**src/rtl/swin_ctrl_pkg.sv**
```systemverilog
`default_nettype none
// +--------------------------------------------------------------------------+
// | swin_ctrl_pkg                                                            |
// | Shared constants, config-word field positions and FSM encoding.          |
// | Rev 1.0                                                                  |
// +--------------------------------------------------------------------------+
package swin_ctrl_pkg;

    localparam int CONF_DATA_WIDTH = 19;
    localparam int CONF_ADDR_WIDTH = 9;
    localparam int NUM_LINES       = 3;

    localparam int LAST_BIT  = 18;
    localparam int ROWS_MSB  = 17;
    localparam int ROWS_LSB  = 9;
    localparam int WORDS_MSB = 8;
    localparam int WORDS_LSB = 0;

    typedef logic [2:0] state_t;
    localparam state_t S_IDLE  = 3'd0;
    localparam state_t S_FETCH = 3'd1;
    localparam state_t S_LOAD  = 3'd2;
    localparam state_t S_RUN   = 3'd3;
    localparam state_t S_DONE  = 3'd4;

endpackage
`default_nettype wire

```
**src/rtl/swin_ctrl_if.sv**
```systemverilog
`default_nettype none
// +--------------------------------------------------------------------------+
// | swin_ctrl_if                                                             |
// | Config-RAM, pixel-stream and line-BRAM control bundle of swin_ctrl.      |
// | Rev 1.0                                                                  |
// +--------------------------------------------------------------------------+
interface swin_ctrl_if;
    import swin_ctrl_pkg::*;

    logic                       conf_rd_en;
    logic [CONF_ADDR_WIDTH-1:0] conf_addr;
    logic [CONF_DATA_WIDTH-1:0] conf_data;
    logic                       data_in_vld;
    logic                       data_in_rdy;
    logic [NUM_LINES-1:0]       bram_wr_en;
    logic [CONF_ADDR_WIDTH-1:0] bram_addr;
    logic [1:0]                 line_sel;
    logic                       data_out_vld;

    modport master (
        output conf_rd_en, conf_addr,
        input  conf_data,
        input  data_in_vld,
        output data_in_rdy,
        output bram_wr_en, bram_addr, line_sel, data_out_vld
    );

    modport slave (
        input  conf_rd_en, conf_addr,
        output conf_data,
        output data_in_vld,
        input  data_in_rdy,
        input  bram_wr_en, bram_addr, line_sel, data_out_vld
    );

endinterface
`default_nettype wire

```
**src/rtl/swin_line_rot.sv**
```systemverilog
`default_nettype none
// +--------------------------------------------------------------------------+
// | swin_line_rot                                                            |
// | Mod-3 newest-line counter, one-hot write-enable decode, line_sel reg.    |
// | Rev 1.0                                                                  |
// +--------------------------------------------------------------------------+
module swin_line_rot
    import swin_ctrl_pkg::*;
(
    input  logic                 clk,
    input  logic                 rst_n,
    input  logic                 clr,
    input  logic                 beat,
    input  logic                 row_end,
    output logic [NUM_LINES-1:0] wr_en,
    output logic [1:0]           line_sel
);
    logic [1:0] r_wline;
    logic [1:0] r_line_sel;

    always_ff @(posedge clk) begin
        if (!rst_n) begin
            r_wline    <= 2'd0;
            r_line_sel <= 2'd0;
        end else begin
            if (clr) begin
                r_wline <= 2'd0;
            end else if (beat && row_end) begin
                r_wline <= (r_wline == 2'd2) ? 2'd0 : r_wline + 2'd1;
            end
            // Registered so it lines up with the one-cycle BRAM read data.
            if (beat) begin
                r_line_sel <= r_wline;
            end
        end
    end

    generate
        for (genvar g = 0; g < NUM_LINES; g++) begin : g_wr_en
            assign wr_en[g] = beat && (r_wline == 2'(g));
        end
    endgenerate

    assign line_sel = r_line_sel;

endmodule
`default_nettype wire

```
**src/rtl/swin_ctrl.sv**
```systemverilog
`default_nettype none
// +--------------------------------------------------------------------------+
// | swin_ctrl                                                                |
// | 3-line sliding-window sequencer: walks config RAM, paces pixel beats,    |
// | drives line-BRAM enables/address. Optional SWIN_CTRL_STAT_EN counters.   |
// | Rev 1.0                                                                  |
// +--------------------------------------------------------------------------+
module swin_ctrl
    import swin_ctrl_pkg::*;
(
    input  logic        clk,
    input  logic        rst_n,
    input  logic        start,
    output logic        busy,
    output logic        done,
    output logic        err,
`ifdef SWIN_CTRL_STAT_EN
    output logic [31:0] stat_beats,
    output logic [15:0] stat_drops,
`endif
    swin_ctrl_if.master bus
);
    localparam logic [CONF_ADDR_WIDTH-1:0] c_addr_max = '1;

    state_t                     r_state;
    state_t                     w_state_nxt;
    logic                       r_err;
    logic                       r_last;
    logic                       r_out_vld;
    logic [CONF_ADDR_WIDTH-1:0] r_conf_addr;
    logic [CONF_ADDR_WIDTH-1:0] r_rows;
    logic [CONF_ADDR_WIDTH-1:0] r_words;
    logic [CONF_ADDR_WIDTH-1:0] r_col;
    logic [CONF_ADDR_WIDTH-1:0] r_row;
    logic [CONF_ADDR_WIDTH-1:0] r_grow;
    logic                       w_busy;
    logic                       w_done;
    logic                       w_rd_en;
    logic                       w_rdy;
    logic                       w_accept;
    logic                       w_start_ok;
    logic                       w_col_end;
    logic                       w_entry_end;
    logic                       w_final;
    logic                       w_conf_bad;

    assign w_start_ok  = (r_state == S_IDLE) && start;
    assign w_accept    = w_rdy && bus.data_in_vld;
    assign w_col_end   = (r_col == r_words - 9'd1);
    assign w_entry_end = w_col_end && (r_row == r_rows - 9'd1);
    assign w_final     = r_last || (r_conf_addr == c_addr_max);
    assign w_conf_bad  = (bus.conf_data[ROWS_MSB:ROWS_LSB] == '0) ||
                         (bus.conf_data[WORDS_MSB:WORDS_LSB] == '0);

    always_ff @(posedge clk) begin
        if (!rst_n) begin
            r_state <= S_IDLE;
        end else begin
            r_state <= w_state_nxt;
        end
    end

    always_comb begin
        w_state_nxt = r_state;
        w_busy      = 1'b0;
        w_done      = 1'b0;
        w_rd_en     = 1'b0;
        w_rdy       = 1'b0;
        case (r_state)
            S_IDLE: begin
                if (start) w_state_nxt = S_FETCH;
            end
            S_FETCH: begin
                w_busy      = 1'b1;
                w_rd_en     = 1'b1;
                w_state_nxt = S_LOAD;
            end
            S_LOAD: begin
                w_busy      = 1'b1;
                w_state_nxt = w_conf_bad ? S_DONE : S_RUN;
            end
            S_RUN: begin
                w_busy = 1'b1;
                w_rdy  = 1'b1;
                if (bus.data_in_vld && w_entry_end) begin
                    w_state_nxt = w_final ? S_DONE : S_FETCH;
                end
            end
            S_DONE: begin
                w_done      = 1'b1;
                w_state_nxt = S_IDLE;
            end
            default: w_state_nxt = S_IDLE;
        endcase
    end

    always_ff @(posedge clk) begin
        if (!rst_n) begin
            r_err       <= 1'b0;
            r_last      <= 1'b0;
            r_out_vld   <= 1'b0;
            r_conf_addr <= '0;
            r_rows      <= '0;
            r_words     <= '0;
            r_col       <= '0;
            r_row       <= '0;
            r_grow      <= '0;
        end else begin
            if (w_start_ok) begin
                r_err       <= 1'b0;
                r_conf_addr <= '0;
                r_grow      <= '0;
            end
            if (r_state == S_LOAD) begin
                r_last  <= bus.conf_data[LAST_BIT];
                r_rows  <= bus.conf_data[ROWS_MSB:ROWS_LSB];
                r_words <= bus.conf_data[WORDS_MSB:WORDS_LSB];
                r_col   <= '0;
                r_row   <= '0;
                if (w_conf_bad) r_err <= 1'b1;
            end
            if (w_accept) begin
                if (w_col_end) begin
                    r_col <= '0;
                    r_row <= r_row + 9'd1;
                    if (r_grow != c_addr_max) r_grow <= r_grow + 9'd1;
                end else begin
                    r_col <= r_col + 9'd1;
                end
                if (w_entry_end && !w_final) begin
                    r_conf_addr <= r_conf_addr + 9'd1;
                end
            end
            // Window is complete only once two earlier rows sit in the other lines.
            r_out_vld <= w_accept && (r_grow >= 9'd2);
        end
    end

    swin_line_rot u_line_rot (
        .clk      (clk),
        .rst_n    (rst_n),
        .clr      (w_start_ok),
        .beat     (w_accept),
        .row_end  (w_col_end),
        .wr_en    (bus.bram_wr_en),
        .line_sel (bus.line_sel)
    );

`ifdef SWIN_CTRL_STAT_EN
    logic [31:0] r_stat_beats;
    logic [15:0] r_stat_drops;

    always_ff @(posedge clk) begin
        if (!rst_n || w_start_ok) begin
            r_stat_beats <= '0;
            r_stat_drops <= '0;
        end else begin
            if (w_accept) r_stat_beats <= r_stat_beats + 32'd1;
            if (w_busy && bus.data_in_vld && !w_rdy && (r_stat_drops != 16'hFFFF)) begin
                r_stat_drops <= r_stat_drops + 16'd1;
            end
        end
    end

    assign stat_beats = r_stat_beats;
    assign stat_drops = r_stat_drops;
`endif

    assign busy             = w_busy;
    assign done             = w_done;
    assign err              = r_err;
    assign bus.conf_rd_en   = w_rd_en;
    assign bus.conf_addr    = r_conf_addr;
    assign bus.data_in_rdy  = w_rdy;
    assign bus.bram_addr    = r_col;
    assign bus.data_out_vld = r_out_vld;

endmodule
`default_nettype wire

```
**src/flat_wrapper.sv**
```systemverilog
// flat-port wrapper written by rule: the top's interface ports become plain ports
module swin_ctrl_flat import swin_ctrl_pkg::*;
  (clk, rst_n, start, busy, done, err, bus_conf_rd_en, bus_conf_addr, bus_conf_data, bus_data_in_vld, bus_data_in_rdy, bus_bram_wr_en, bus_bram_addr, bus_line_sel, bus_data_out_vld);
  swin_ctrl_if bus_i ();
  input  logic clk;
  input  logic rst_n;
  input  logic start;
  output logic busy;
  output logic done;
  output logic err;
  output wire logic [$bits(bus_i.conf_rd_en)-1:0] bus_conf_rd_en;
  output wire logic [$bits(bus_i.conf_addr)-1:0] bus_conf_addr;
  input wire logic [$bits(bus_i.conf_data)-1:0] bus_conf_data;
  input wire logic [$bits(bus_i.data_in_vld)-1:0] bus_data_in_vld;
  output wire logic [$bits(bus_i.data_in_rdy)-1:0] bus_data_in_rdy;
  output wire logic [$bits(bus_i.bram_wr_en)-1:0] bus_bram_wr_en;
  output wire logic [$bits(bus_i.bram_addr)-1:0] bus_bram_addr;
  output wire logic [$bits(bus_i.line_sel)-1:0] bus_line_sel;
  output wire logic [$bits(bus_i.data_out_vld)-1:0] bus_data_out_vld;
  assign bus_conf_rd_en = bus_i.conf_rd_en;
  assign bus_conf_addr = bus_i.conf_addr;
  assign bus_i.conf_data = bus_conf_data;
  assign bus_i.data_in_vld = bus_data_in_vld;
  assign bus_data_in_rdy = bus_i.data_in_rdy;
  assign bus_bram_wr_en = bus_i.bram_wr_en;
  assign bus_bram_addr = bus_i.bram_addr;
  assign bus_line_sel = bus_i.line_sel;
  assign bus_data_out_vld = bus_i.data_out_vld;
  swin_ctrl u_core (.clk(clk), .rst_n(rst_n), .start(start), .busy(busy), .done(done), .err(err), .bus(bus_i));
endmodule
```
**config.mk**
```make
export PLATFORM = asap7
export DESIGN_NAME = swin_ctrl_flat
export DESIGN_NICKNAME = d
export VERILOG_FILES = /design/src/rtl/swin_ctrl_pkg.sv /design/src/rtl/swin_ctrl_if.sv /design/src/rtl/swin_line_rot.sv /design/src/rtl/swin_ctrl.sv /design/src/flat_wrapper.sv
export SDC_FILE = /design/constraint.sdc
export NUM_CORES = 1
export LEC_CHECK = 0
export BUFFER_PORTS_ARGS = -buffer_cell BUFx4_ASAP7_75t_R
export CAP_MARGIN = 20
export CORE_AREA = 1.5 1.5 15.2 15.4
export CORNER = BC
export CTS_BUF_LIST = BUFx16f_ASAP7_75t_R
export DETAILED_ROUTE_END_ITERATION = 7
export DIE_AREA = 0 0 16.7 16.9
export SYNTH_ARGS = -nofsm -noshare
export SYNTH_HDL_FRONTEND = slang
export SYNTH_SLANG_ARGS = --single-unit
export TNS_END_PERCENT = 5
```
**constraint.sdc**
```tcl
# times in ps, capacitances in fF
create_clock -name clk -period 270 [get_ports clk]
set_input_delay 13.5 -clock clk [delete_from_list [all_inputs] [get_ports clk]]
set_output_delay 13.5 -clock clk [all_outputs]
set_load 0.5 [all_outputs]
```
==> impl_metrics.ini, run 1 <==
[sta]
hold_viol = 0
hold_slack_ps = 2.95
fin_worst_skew_ps = 3.55
worst_pin_slew_ps = 72.2
max_slew_margin_pct = 77.4
final.setup.tns_ps = 0
layout_min_cycle_time_ps = 266
fmax_mhz = 3750
rsz0062_at_grt = false
finalSetupViolations = 0
slew_violations = 0
period_share_pct = 98.6

[placement]
io_buffer_count = 51
place_congestion = 0.567
dp_hpwl_um = 921

[routing]
drtIter0Drc = 93
wl_per_cell_um = 1.93
vias = 4226
dr.pass1.iters = 4
wirelength_mm = 1.21
antenna_left = 0
detail_route.vias_per_cell = 6.76
route.detailed.drc = 0

[logic_synthesis]
ys_types = 34
synth_compound_area_share_pct = 23.8
synth-xor-area-share_pct = 6.41
synth_comb_area_leader = simple AND/OR/NAND/NOR gates
yosys_warnings = 1
yosys-top-cells-area = DFFHQNx1 34%, OA211x2 5.7%, OAI21x1 5.5%, AO21x1 5.4%, NAND2x1 5.2%
syn_nets = 471
synth_top_area_cell = DFFHQNx1
synth_top_area_share_pct = 33.8
avgSynthCellArea_um2 = 0.123
synthFlopType = DFFHQNx1
async_flop_share_pct = 0
synth_fa_ha_area_share_pct = 0
netlist_area_um2 = 55.2
yosysMostFrequentCell = DFFHQNx1
syn_inst = 448
synth-seq-cells = 64
synth_commonest_cells = 64 x DFFHQNx1, 51 x INVx1, 34 x AO21x1, 33 x NAND2x1
synth-simple-area-share_pct = 29.1
ys_seq_area_share_pct = 33.8

[clocking]
cts_sinks = 64
cts_buffer_depth = 2
worstSkewPairLatency_ps = 38
htree_levels = 3
cts_root_buffer = BUFx16f
clkTransAtPathRegs_ps = 8
cts_buffers = 9
cts_tree = done

[die]
ios = 52
die_x_um = 16.7
initial_core_util_pct = 29.4
core_um2 = 188
num_rows = 51
die_y_um = 16.9
dieArea_um2 = 282

[setup_path]
required_ps = 296
start_kind = flip-flop
cp_max_fo = 9
arrival_ps = 293
max_stage_delay_ps = 46
path_delay_family = simple AND/OR/NAND/NOR gates
path_class = flip-flop to flip-flop
path_buf_inv = 3
crit_chain = BUFx3, NAND2x1, OR5x1, OA211x2, OR3x2, BUFx4f, NOR2x1, BUFx6f, AND4x1, OR3x1
cp-end-kind = flip-flop
critPathSlowestCell = DFFHQNx1

[final_layout]
regArea_um2 = 18.7
antennaDiodeCount = 0
layout.nets = 541
fillCellCount = 896
layout-drive-gt1-share_pct = 38.4
area_growth_pct = 23.7
multi_input_area_um2 = 32.8

[pwr]
p_total_mw = 1.23
power-per-cell-area_nw_per_um2 = 18000
power.leakage_nw = 48.9
ir_worst_vdd_mv = 5.62

[worst_hold_path]
hp-class = input pin to flip-flop

[flow_run]
max_cap_viol_count = 0

[grt]
first_global_vias = 4024
gr-total-overflow = 0
grt_pass1_wl_mm = 1.94
grtUsageTotal_pct = 5.32
grt_max_degree = 41

[outcome]
status = completed
flip-flops by register name, indices dropped and copies added, names as in the netlist:
signal / cells
u_core.bus.bram_addr: 9
u_core.bus.conf_addr: 9
u_core.r_grow: 9
u_core.r_row: 9
u_core.r_rows: 9
u_core.r_words: 9
u_core.r_state: 3
u_core.u_line_rot.line_sel: 2
u_core.u_line_rot.r_wline: 2
u_core.bus.data_out_vld: 1
u_core.err: 1
u_core.r_last: 1
worst paths after layout:
kind / end / cells past startpoint / slack (ps) / start
worst min-delay path: u_core.r_last / 2 / 3 / bus_conf_data[18]
worst max register to register: u_core.r_grow[5] / 10 / 4 / u_core.r_words[2]
worst max-delay path: u_core.r_grow[5] / 10 / 4 / u_core.r_words[2]
worst min register to register: u_core.bus.conf_addr[7] / 1 / 38 / u_core.bus.conf_addr[7]
through the flow:
stage               setup WS, ps  instance area [um^2]  cells  utilization, %
detailed placement         0.514                  64.2    608            34.1
floorplan                   7.33                  55.2    448               -
CTS                         2.11                  68.2    625            36.3
global placement            3.43                  64.2    608            34.1
finish                      3.65                  68.3    625            36.3
global route               0.548                  68.3    625            36.3
logic make-up (layout without fill, tap and decap cells):
logic type,count (synthesis),after routing
xor gates and xnor gates,22,22
and+or+nand+nor,171,171
AOI/OAI and AO/OA,120,120
buffers and inverters,71,146
DFF,64,64
layer usage:
| layer | global-route usage, % | vias to the layer above | routed length (um) |
|---|---|---|---|
| M1 | - | 1713 | - |
| M2 | 11.5 | 2308 | 491 |
| M3 | 10.7 | 169 | 609 |
| M4 | 2.20 | 36 | 79 |
| M5 | 1.48 | 0 | 27 |
| M6 | 0 | 0 | 0 |
| M7 | 0 | - | 0 |
where the power goes:
group          switching (mW)  internal [mW]
Combinational           0.116          0.145
Clock                   0.185          0.379
Sequential             0.0187          0.388
Total                   0.319          0.912
final cells by class:
class	instances	area share, %
Sequential cell	64	27.4
Inverter	51	3.26
Tap cell	102	4.35
Timing Repair Buffer	79	11.3
Clock inverter	5	0.597
Multi-Input combinational cell	313	48.0
Clock buffer	11	5.16
placed cells by master (no fill, tap or decap), types with 11 or more instances in the layout:
cell      instances
INVx1            51
OA211x2          27
AND3x1           27
AND2x2           12
OA21x2           19
DFFHQNx1         62
BUFx16f          11
BUFx3            25
NOR2x1           13
BUFx4            51
OAI21x1          26
AO21x1           34
NAND2x1          33
XNOR2x2          15
OR4x1            13
OR2x2            17
OR3x1            28
what timing repair did:
item | 4_1_cts | 5_1_grt
setup buffers | 0 | 0
hold endpoints to repair | 1 | 0
endpoints found under the setup margin | 0 | 14
hold buffers | 1 | 0
resized for setup | 0 | 6
Note: power is estimated with default switching activity, not from simulation.
==> run 2: changes to the inputs <==
Settings changed: RECOVER_POWER from default to 50.
==> impl_metrics.ini, run 2 (same netlist as run 1, synthesis figures left out) <==
[routing]
vias = 4227
dr.pass1.iters = 2
wl_per_cell_um = 1.93
detail_route.vias_per_cell = 6.76
wirelength_mm = 1.21
antenna_left = 0
drtIter0Drc = 97
route.detailed.drc = 0

[die]
initial_core_util_pct = 29.4
die_x_um = 16.7
die_y_um = 16.9
ios = 52
core_um2 = 188
num_rows = 51
dieArea_um2 = 282

[setup_path]
start_kind = flip-flop
rrSetupSlack_ps = 3
critPathSlowestCell = DFFHQNx1
path_class = flip-flop to flip-flop
required_ps = 297
crit_chain = BUFx3, NAND2x1, OR5x1, OA211x2, OR3x2, BUFx4f, NOR2x1, BUFx6f, AND4x1, OR3x1
cp_max_fo = 9
max_stage_delay_ps = 47
cp-end-kind = flip-flop
arrival_ps = 294

[sta]
hold_viol = 0
period_share_pct = 98.9
fin_ws_ps = 2.87
fin_worst_skew_ps = 3.83
fmax_mhz = 3740
final.setup.tns_ps = 0
slew_violations = 0
worst_pin_slew_ps = 102
max_slew_margin_pct = 68.2
layout_min_cycle_time_ps = 267
finalSetupViolations = 0
rsz0062_at_grt = false

[grt]
grtUsageTotal_pct = 5.32
grt_max_degree = 41
first_global_vias = 4024
grt_pass1_wl_mm = 1.94
gr-total-overflow = 0

[final_layout]
layout-drive-gt1-share_pct = 38.4
antennaDiodeCount = 0
final_cell_mix = 62 x DFFHQNx1, 51 x INVx1, 51 x BUFx4
multi_input_area_um2 = 32.8
fillCellCount = 898
regArea_um2 = 18.7
final_cells = 625
final_common_cell = DFFHQNx1
design_area_um2 = 68.2
area_growth_pct = 23.5
layout.nets = 541

[placement]
place_congestion = 0.567
placed_cells = 608
io_buffer_count = 51
dp_hpwl_um = 921
placed_cell_area_um2 = 64.2
post-place-ws_ps = 0.514

[clocking]
cts_buffers = 9
clkTransAtPathRegs_ps = 8
cts_setup_buffers = 0
cts_root_buffer = BUFx16f
cts_sinks = 64
cts_buffer_depth = 2
cts_tree = done
htree_levels = 3
worstSkewPairLatency_ps = 39

[pwr]
power.leakage_nw = 48.5
p_total_mw = 1.23
ir_worst_vdd_mv = 5.62
power-per-cell-area_nw_per_um2 = 18000

[flow_run]
max_cap_viol_count = 0

[outcome]
status = completed

[worst_hold_path]
hp-class = input pin to flip-flop
==> run 2: cell types whose count changed in the layout (fill, tap and decap cells not counted) <==
cell / delta
BUFx2: +7
BUFx3: -7
==> run 2: per-layer routing <==
metal	wire length, um	part of all wire [%]	global-route usage (%)
M6	0	0	0
M7	0	0	0
M3	609	50	10.7
M2	489	40	11.5
M5	29	2.4	1.48
M4	81	6.7	2.20
==> run 2: per-stage QoR <==
step                utilization, %  hold slack [ps]
floorplan                        -             24.6
global placement              34.1             37.1
detailed placement            34.1             37.4
CTS                           36.3            0.691
global route                  36.3            0.172
finish                        36.3             2.05
==> run 2: final cells by class <==
class                   instances  area share, %
multi-input cells             313           48.0
repair buffers                 79           11.2
clock buffers                  11           5.17
inverters                      51           3.27
flip-flops and latches         64           27.4
well taps                     102           4.36
clock inverters                 5          0.598
==> run 2: report_power, final <==
group / total [mW] / internal, mW / switching (mW)
clock: 0.563 / 0.378 / 0.185
combinational: 0.262 / 0.146 / 0.117
sequential: 0.407 / 0.388 / 0.0187
==> run 2: worst paths after layout <==
path                      startpoint                       to  depth (start not counted)
min                bus_conf_data[18]            u_core.r_last                          2
min reg2reg  u_core.bus.conf_addr[7]  u_core.bus.conf_addr[7]                          1
max                u_core.r_words[2]         u_core.r_grow[5]                         10
max reg2reg        u_core.r_words[2]         u_core.r_grow[5]                         10
==> run 2: worst max-delay path, delay by kind of cell (launching register included) <==
family / cells / cell delay, ps
AND/OR/NAND/NOR: 6 / 117
flip-flops: 1 / 47
buffers and inverters: 3 / 59
AO/OA/AOI/OAI: 1 / 29
==> run 2: repair_timing <==
action,4_1_cts,5_1_grt
hold buffers,1,0
resized for setup,0,6
hold endpoints to repair,1,0
setup endpoints to repair,0,14
==> run 3: changes to the inputs <==
--- a/config.mk
+++ b/config.mk
@@ -8,3 +8,2 @@
 export BUFFER_PORTS_ARGS = -buffer_cell BUFx4_ASAP7_75t_R
-export CAP_MARGIN = 20
 export CORE_AREA = 1.5 1.5 15.2 15.4
--- a/constraint.sdc
+++ b/constraint.sdc
@@ -4,2 +4,2 @@
 set_output_delay 13.5 -clock clk [all_outputs]
-set_load 0.5 [all_outputs]
+set_load 10 [all_outputs]
==> impl_metrics.ini, run 3 (same netlist as run 1, synthesis figures left out) <==
[routing]
m2_length_um = 496
wirelength_mm = 1.19
vias = 4254
drtIter0Drc = 130
detail_route.vias_per_cell = 6.75
wl_m4_um = 80
route.detailed.drc = 0
dr.pass1.iters = 2
wl_per_cell_um = 1.89
wl_m3_um = 587
top_layer = M5
antenna_left = 0

[flow_run]
max_cap_viol_count = 0

[grt]
grt_pass1_wl_mm = 1.93
gr-total-overflow = 0
grt_max_degree = 41
grtUsageTotal_pct = 5.27
first_global_vias = 3978

[sta]
hold_viol = 0
worst_pin_slew_ps = 105
finalSetupViolations = 0
hold_slack_ps = 1.98
slew_violations = 0
layout_min_cycle_time_ps = 267
fin_ws_ps = 3.16
max_slew_margin_pct = 67.3
fmax_mhz = 3750
period_share_pct = 98.8
rsz0062_at_grt = true
fin_worst_skew_ps = 4.16

[clocking]
htree_levels = 3
cts_root_buffer = BUFx16f
worstSkewPairLatency_ps = 38
cts_buffer_depth = 2
cts_tree = done
cts_sinks = 64
cts_buffers = 9
clkTransAtPathRegs_ps = 9

[final_layout]
final_common_cell = DFFHQNx1
area_growth_pct = 22.1
antennaDiodeCount = 0
layout-drive-gt1-share_pct = 38.3
fillCellCount = 887
design_area_um2 = 67.5
layout.nets = 546
final_cells = 630
final_cell_mix = 64 x DFFHQNx1, 52 x INVx1, 34 x AO21x1

[die]
initial_core_util_pct = 29.4
die_x_um = 16.7
core_um2 = 188
ios = 52
dieArea_um2 = 282
die_y_um = 16.9
num_rows = 51

[setup_path]
rrSetupSlack_ps = 3
timing.rr.end = u_core.r_grow[2]
cp-endpoint = u_core.r_grow[2]
max_stage_delay_ps = 45
path_class = flip-flop to flip-flop
required_ps = 294
timing.rr.start = u_core.r_words[1]
critPathSlowestCell = DFFHQNx1
crit_chain = BUFx3, AND4x1, XNOR2x2, OA211x2, OR3x2, BUFx6f, BUFx6f, OR3x1, BUFx3, OAI22x1
start_kind = flip-flop
cp-end-kind = flip-flop
crit_path_start = u_core.r_words[1]
cp_max_fo = 4
arrival_ps = 291
worstRegToRegCells = 10

[placement]
post-place-ws_ps = -0.961
placed_cells = 613
io_buffer_count = 51
placed_cell_area_um2 = 64.7
dp_hpwl_um = 910
place_congestion = 0.545

[pwr]
power.leakage_nw = 48.0
power-per-cell-area_nw_per_um2 = 17200
ir_worst_vdd_mv = 5.86

[worst_hold_path]
hp-class = input pin to flip-flop

[outcome]
status = completed
==> run 3: how the worst min path moves through the flow <==
stage	startpoint	to	depth (start not counted)
detailed placement	u_core.bus.conf_addr[7]	u_core.bus.conf_addr[7]	1
finish	bus_conf_data[18]	u_core.r_last	2
global placement	u_core.bus.conf_addr[7]	u_core.bus.conf_addr[7]	1
floorplan	bus_conf_data[18]	u_core.r_last	1
CTS	bus_conf_data[18]	u_core.r_last	2
global route	bus_conf_data[18]	u_core.r_last	2
==> run 3: where the power goes <==
group,leakage (nW),total (mW),internal (mW),switching (mW)
sequential,10.5,0.405,0.388,0.0174
combinational,34.3,0.274,0.146,0.128
clock,3.15,0.479,0.309,0.170
==> run 3: final cells by class <==
type,count,area [um^2],area share [%]
well taps,102,2.97,4.41
inverters,51,2.25,3.33
clock buffers,9,2.89,4.28
multi-input cells,313,32.8,48.6
flip-flops and latches,64,18.7,27.7
clock inverters,7,0.394,0.584
repair buffers,84,7.54,11.2
==> run 3: what timing repair did <==
item	CTS	global route
hold buffers	0	0
endpoints found under the setup margin	4	9
pin swaps	1	3
gates resized for setup	1	3
setup buffers	1	0
hold endpoints to repair	0	0
==> run 3: routing by layer <==
layer  up-vias  GRT usage [%]
M2        2315           11.7
M1        1722              -
M3         184           10.5
M5           0           1.42
M4          33           1.97
M7           -              0
M6           0              0
==> run 3: through the flow <==
step	util (%)	power (mW)	TNS, ps
2_1_floorplan	-	0.637	0
3_3_place_gp	34.4	0.685	0
3_5_place_dp	34.4	0.687	-1.73
4_1_cts	36.2	1.17	0
5_1_grt	35.9	1.19	-10.0
6_report	35.9	1.16	0
==> run 3: critical path: cells and delay by family, from the launching register on <==
kind / cells / cell delay, ps
buffers and inverters: 4 / 66
AOI/OAI and AO/OA: 2 / 33
DFF: 1 / 45
and+or+nand+nor: 3 / 81
xor gates and xnor gates: 1 / 26
